[src/rtl/grf_writeback.sv]
// Writeback stage: selects WD, commits to the 32x32 register file, bypassed reads, commit trace, retire count.
// Latency: WD/we_eff/RD combinational; array, trace and instret update on the rising edge after commit.
// No backpressure: a W instruction always retires in its cycle; the stage never stalls upstream.
module grf_writeback #(
  parameter int WIDTH = 32,
  parameter int NREG  = 32
) (
  input  logic             clk,
  input  logic             reset,
  input  logic             W_valid,
  input  logic             RFWr,
  input  logic [1:0]       WDSel,
  input  logic [4:0]       A3,
  input  logic [WIDTH-1:0] AO,
  input  logic [WIDTH-1:0] DR,
  input  logic [WIDTH-1:0] W_PC,
  input  logic [4:0]       A1,
  input  logic [4:0]       A2,
  output logic [WIDTH-1:0] RD1,
  output logic [WIDTH-1:0] RD2,
  output logic [WIDTH-1:0] WD,
  output logic             we_eff,
  output logic             trace_we,
  output logic [4:0]       trace_addr,
  output logic [WIDTH-1:0] trace_data,
  output logic [WIDTH-1:0] trace_pc,
  output logic [31:0]      instret
);

  localparam logic [1:0] SEL_AO  = 2'b00;
  localparam logic [1:0] SEL_DR  = 2'b01;
  localparam logic [1:0] SEL_PC  = 2'b10;
  localparam logic [1:0] SEL_RSV = 2'b11;

  // jal link address is two instructions past the jal (delay slot skipped)
  localparam logic [WIDTH-1:0] LINK_OFS = WIDTH'(8);

  logic [WIDTH-1:0] regs_q [0:NREG-1];
  logic [WIDTH-1:0] regs_d [0:NREG-1];

  logic             trace_we_q,   trace_we_d;
  logic [4:0]       trace_addr_q, trace_addr_d;
  logic [WIDTH-1:0] trace_data_q, trace_data_d;
  logic [WIDTH-1:0] trace_pc_q,   trace_pc_d;
  logic [31:0]      instret_q,    instret_d;

  // Writeback data select; the reserved encoding yields zero and never writes
  always_comb begin
    WD = '0;
    case (WDSel)
      SEL_AO:  WD = AO;
      SEL_DR:  WD = DR;
      SEL_PC:  WD = W_PC + LINK_OFS;
      default: WD = '0;
    endcase
  end

  // Effective write: real instruction, write enabled, not $0, not reserved select
  always_comb begin
    we_eff = W_valid & RFWr & (A3 != 5'd0) & (WDSel != SEL_RSV);
  end

  // Next register-file contents; entry 0 is pinned to zero
  always_comb begin
    for (int i = 0; i < NREG; i++) begin
      regs_d[i] = regs_q[i];
    end
    if (we_eff) begin
      regs_d[A3] = WD;
    end
    regs_d[0] = '0;
  end

  // Register file state; asynchronous clear drops any write pending on that edge
  always_ff @(posedge clk or negedge reset) begin
    if (!reset) begin
      for (int i = 0; i < NREG; i++) begin
        regs_q[i] <= '0;
      end
    end else begin
      for (int i = 0; i < NREG; i++) begin
        regs_q[i] <= regs_d[i];
      end
    end
  end

  // Read port 1 with write-through so decode sees this cycle's commit
  always_comb begin
    RD1 = '0;
    if (A1 != 5'd0) begin
      if (we_eff && (A1 == A3)) begin
        RD1 = WD;
      end else begin
        RD1 = regs_q[A1];
      end
    end
  end

  // Read port 2, independent of port 1
  always_comb begin
    RD2 = '0;
    if (A2 != 5'd0) begin
      if (we_eff && (A2 == A3)) begin
        RD2 = WD;
      end else begin
        RD2 = regs_q[A2];
      end
    end
  end

  // Trace record loads only on a commit; otherwise the last commit is held
  always_comb begin
    trace_we_d   = we_eff;
    trace_addr_d = trace_addr_q;
    trace_data_d = trace_data_q;
    trace_pc_d   = trace_pc_q;
    if (we_eff) begin
      trace_addr_d = A3;
      trace_data_d = WD;
      trace_pc_d   = W_PC;
    end
  end

  // Every valid W instruction retires, writer or not; wraps naturally at 2^32
  always_comb begin
    instret_d = instret_q + {31'd0, W_valid};
  end

  // Trace and retire-counter state
  always_ff @(posedge clk or negedge reset) begin
    if (!reset) begin
      trace_we_q   <= 1'b0;
      trace_addr_q <= '0;
      trace_data_q <= '0;
      trace_pc_q   <= '0;
      instret_q    <= '0;
    end else begin
      trace_we_q   <= trace_we_d;
      trace_addr_q <= trace_addr_d;
      trace_data_q <= trace_data_d;
      trace_pc_q   <= trace_pc_d;
      instret_q    <= instret_d;
    end
  end

  assign trace_we   = trace_we_q;
  assign trace_addr = trace_addr_q;
  assign trace_data = trace_data_q;
  assign trace_pc   = trace_pc_q;
  assign instret    = instret_q;

endmodule

[config.mk]
export PLATFORM = asap7
export DESIGN_NAME = grf_writeback
export DESIGN_NICKNAME = d
export VERILOG_FILES = /design/src/rtl/grf_writeback.sv
export SDC_FILE = /design/constraint.sdc
export NUM_CORES = 2
export LEC_CHECK = 0
export ABC_AREA = 1
export BUFFER_PORTS_ARGS = -buffer_cell BUFx2_ASAP7_75t_R
export CAP_MARGIN = 40
export CORE_MARGIN = 1.2
export CORE_UTILIZATION = 35
export CORNER = BC
export CTS_BUF_LIST = BUFx16f_ASAP7_75t_R
export CTS_CLUSTER_SIZE = 12
export DETAILED_ROUTE_END_ITERATION = 16
export MAX_ROUTING_LAYER = M5
export PLACE_DENSITY = 0.6
export SLEW_MARGIN = 20
export SYNTH_ARGS = -nofsm -noshare
export SYNTH_HDL_FRONTEND = slang
export SYNTH_SLANG_ARGS = --single-unit
export TNS_END_PERCENT = 5
[constraint.sdc]
# times in ps, capacitances in fF
create_clock -name clk -period 230 [get_ports clk]
set_clock_uncertainty 15 [all_clocks]
set_input_delay 11.5 -clock clk [delete_from_list [all_inputs] [get_ports clk]]
set_output_delay 11.5 -clock clk [all_outputs]
set_load 2 [all_outputs]
==> reports/summary.txt <==
run status = finished, violations left
failing checks = negative setup slack
die area = 0.00332 mm2
ranking of synthesized cells by area = DFFASRHQNx1, AOI21x1, AO21x1
CP required = 204 ps
maximum capacitance violations = 0
Netlist cell types = 39
share of layout cells above drive strength 1 = 0.231
leakage = 666 nW
smallest hold slack = 7.54 ps
pwr/cell area = 18,200 mW/mm2
WL M3 = 19.0 mm
Worst Path Max Fanout = 3
Total GRT Usage = 0.174
Routed Antenna Nets = 0
area leader, netlist = DFFASRHQNx1
post-route clock period utilization = 1.20
crit end category = output port
critical path arrival = 250 ps
Avg Inst Size Synth = 0.133 um2
post-synth top area share = 0.389
DRT M2 WL = 13.1 mm
crit-path cells = AND3x1 -> AOI211x1 -> AOI21x1 -> NAND2x1 -> AOI21x1 -> AOI21x1 -> BUFx3
CTS Buf Count = 101
number of remaining DRC errors = 0
headroom to the max-slew limit = 0.489
CTS tree = done
Fin. Hold Viols = 0
total routed wirelength = 38.2 mm
vias per cell = 8.29
largest net degree at the start of global routing = 56
CP most frequent cell = AOI21x1
setup ws final = -46.8 ps
global route total overflow = 0
GP Congestion = 0.705
PortBufs = 315
diodes inserted = 0
total number of vias = 90,500
VDD IR max = 9.85 mV
initial core utilization = 0.353
min Tclk post-route = 277 ps
slowest CP cell = DFFASRHQNx1
Post-synth top cells = AO21x1, NOR2x1, AOI21x1
first-pass GRT wire length = 53.5 mm
M4 WL post-DR = 5.38 mm
synthesized area = 0.00107 mm2
Synth Flop Type = DFFASRHQNx1
IO Pins = 316
max-slew violations = 0
Slew @ Worst Pin = 163 ps
CP peak stage delay = 51 ps
Reg clk slew, reported paths = 11 ps
sequential-to-total area share from yosys stat = 0.389
initial DRC count = 2,029
root buffer cell = BUFx16f
Die Wd = 57.6 um
ys async rst share = 1.00
Layout Utilization = 0.427
Core ar. = 0.00302 mm2
Num Clock Sinks = 1,094
Min-Delay Path Class = in2reg
Final setup viols = 84
DR pass1 iterations = 5
wire length per cell = 3.50 um
NumNets Final = 10,400
Syn Inst Count = 8,038
post-DP HPWL = 27.7 mm
critical path launch point type = flip-flop
Worst-Skew Late Latency = 85 ps
Longest Clk Path Bufs = 3
Yosys warnings = 1
H-tree levels = 3
RSZ-0062 raised after global routing = yes
Yosys reg bits = 1,094
# rows = 203
count leader, synth = AO21x1
Setup CP Type = reg2out
vias in the first global route = 76,400
f_max = 3610 MHz
Die Y-Extent = 57.6 um
synthesis-to-finish area growth = 21.0%
==> state kept, by name (all words and copies together) (netlist names) <==
signal	flops
trace_we	1
trace_addr	5
trace_data	32
instret	32
trace_pc	32
regs_q	992
==> layout make-up <==
cell class	count	area, um2
well taps	611	17.8
repair buffers	1817	179
flip-flops and latches	1094	415
multi-input cells	5684	573
fillers	14500	1730
clock inverters	4	1.08
tie cells	1094	47.9
clock buffers	105	33.7
inverters	514	23.5
==> power breakdown <==
group          leakage, nW  internal (W)  switching [W]
combinational          499       0.00329        0.00394
sequential             132       0.00782        0.00133
clock                 34.9       0.00418        0.00298
==> metal layers <==
| layer | up-vias | global-route usage | part of all wire |
|---|---|---|---|
| M4 | 499 | 0.0382 | 0.14 |
| M7 | - | - | 0 |
| M5 | 0 | 0.0179 | 0.019 |
| M1 | 30300 | - | - |
| M2 | 52100 | 0.314 | 0.34 |
| M3 | 7568 | 0.279 | 0.50 |
| M6 | 0 | - | 0 |
==> metrics by stage <==
| stage | worst slack, ps | cell area [um2] | power, W | TNS, ps | cells |
|---|---|---|---|---|---|
| after detailed placement | -34.4 | 1220 | 0.0160 | -13858 | 10300 |
| after global routing | -53.3 | 1290 | 0.0241 | -3344 | 10900 |
| after CTS | -63.8 | 1290 | 0.0234 | -3901 | 10900 |
| after global placement | -37.3 | 1220 | 0.0160 | -13657 | 10300 |
| final | -46.8 | 1290 | 0.0235 | -2629 | 10900 |
| after floorplan | 3.00 | 1120 | 0.0143 | 0 | 9131 |
==> path summary, 6_finish.rpt <==
path	from	endpoint	slack [ps]	depth (start not counted)
worst max-delay path	regs_q[491]	RD1[11]	-47	7
worst min-delay path	AO[13]	trace_data[13]	8	8
worst max register to register	instret[0]	instret[31]	18	8
worst min register to register	trace_addr[4]	trace_addr[4]	34	2
max in group asynchronous	reset	regs_q[232]	50	9
min in group asynchronous	reset	regs_q[847]	26	8
==> logic make-up after synthesis <==
kind of cell / count (synthesis) / synth area share
buf+inv: 1260 / 0.0754
other cells: 1 / 0.0000410
simple gates: 1905 / 0.160
xor+xnor: 48 / 0.00721
flops: 1094 / 0.389
compound gates: 3730 / 0.368
==> worst max-delay path: cells and delay by family, from the launching register on <==
kind / cells / cell delay [ps]
buf+inv: 1 / 19
flops: 1 / 51
compound gates: 4 / 50
simple gates: 2 / 38
==> timing repair <==
action | 4_1_cts | 5_1_grt
pin swaps | 86 | 55
gates cloned | 0 | 3
setup endpoints to repair | 78 | 98
resized for setup | 33 | 82
endpoints found under the hold margin | 2071 | 0
hold buffers | 464 | 0
setup buffers | 7 | 22
==> cells in the final DEF, fill, tap and decap left out, drive strengths merged <==
master,netlist,layout
BUF,746,1922
AOI22,2,2
AO21,1593,1593
AOI221,1,1
AND5,3,3
NOR3,27,27
AOI21,1207,1207
AND2,212,212
OA211,1,1
NAND3,14,14
OAI22,5,5
NAND2,277,278
XNOR2,9,9
OAI21,774,774
AO22,29,29
TIEHI,1,1094
OA21,54,54
NOR2,1221,1221
CKINVDC,0,2
XOR2,39,39
INV,514,516
AND4,5,5
AOI211,64,64
DFFASRHQN,1094,1094
AND3,138,138
OR4,8,8
Power figures use the tool's default switching activity.
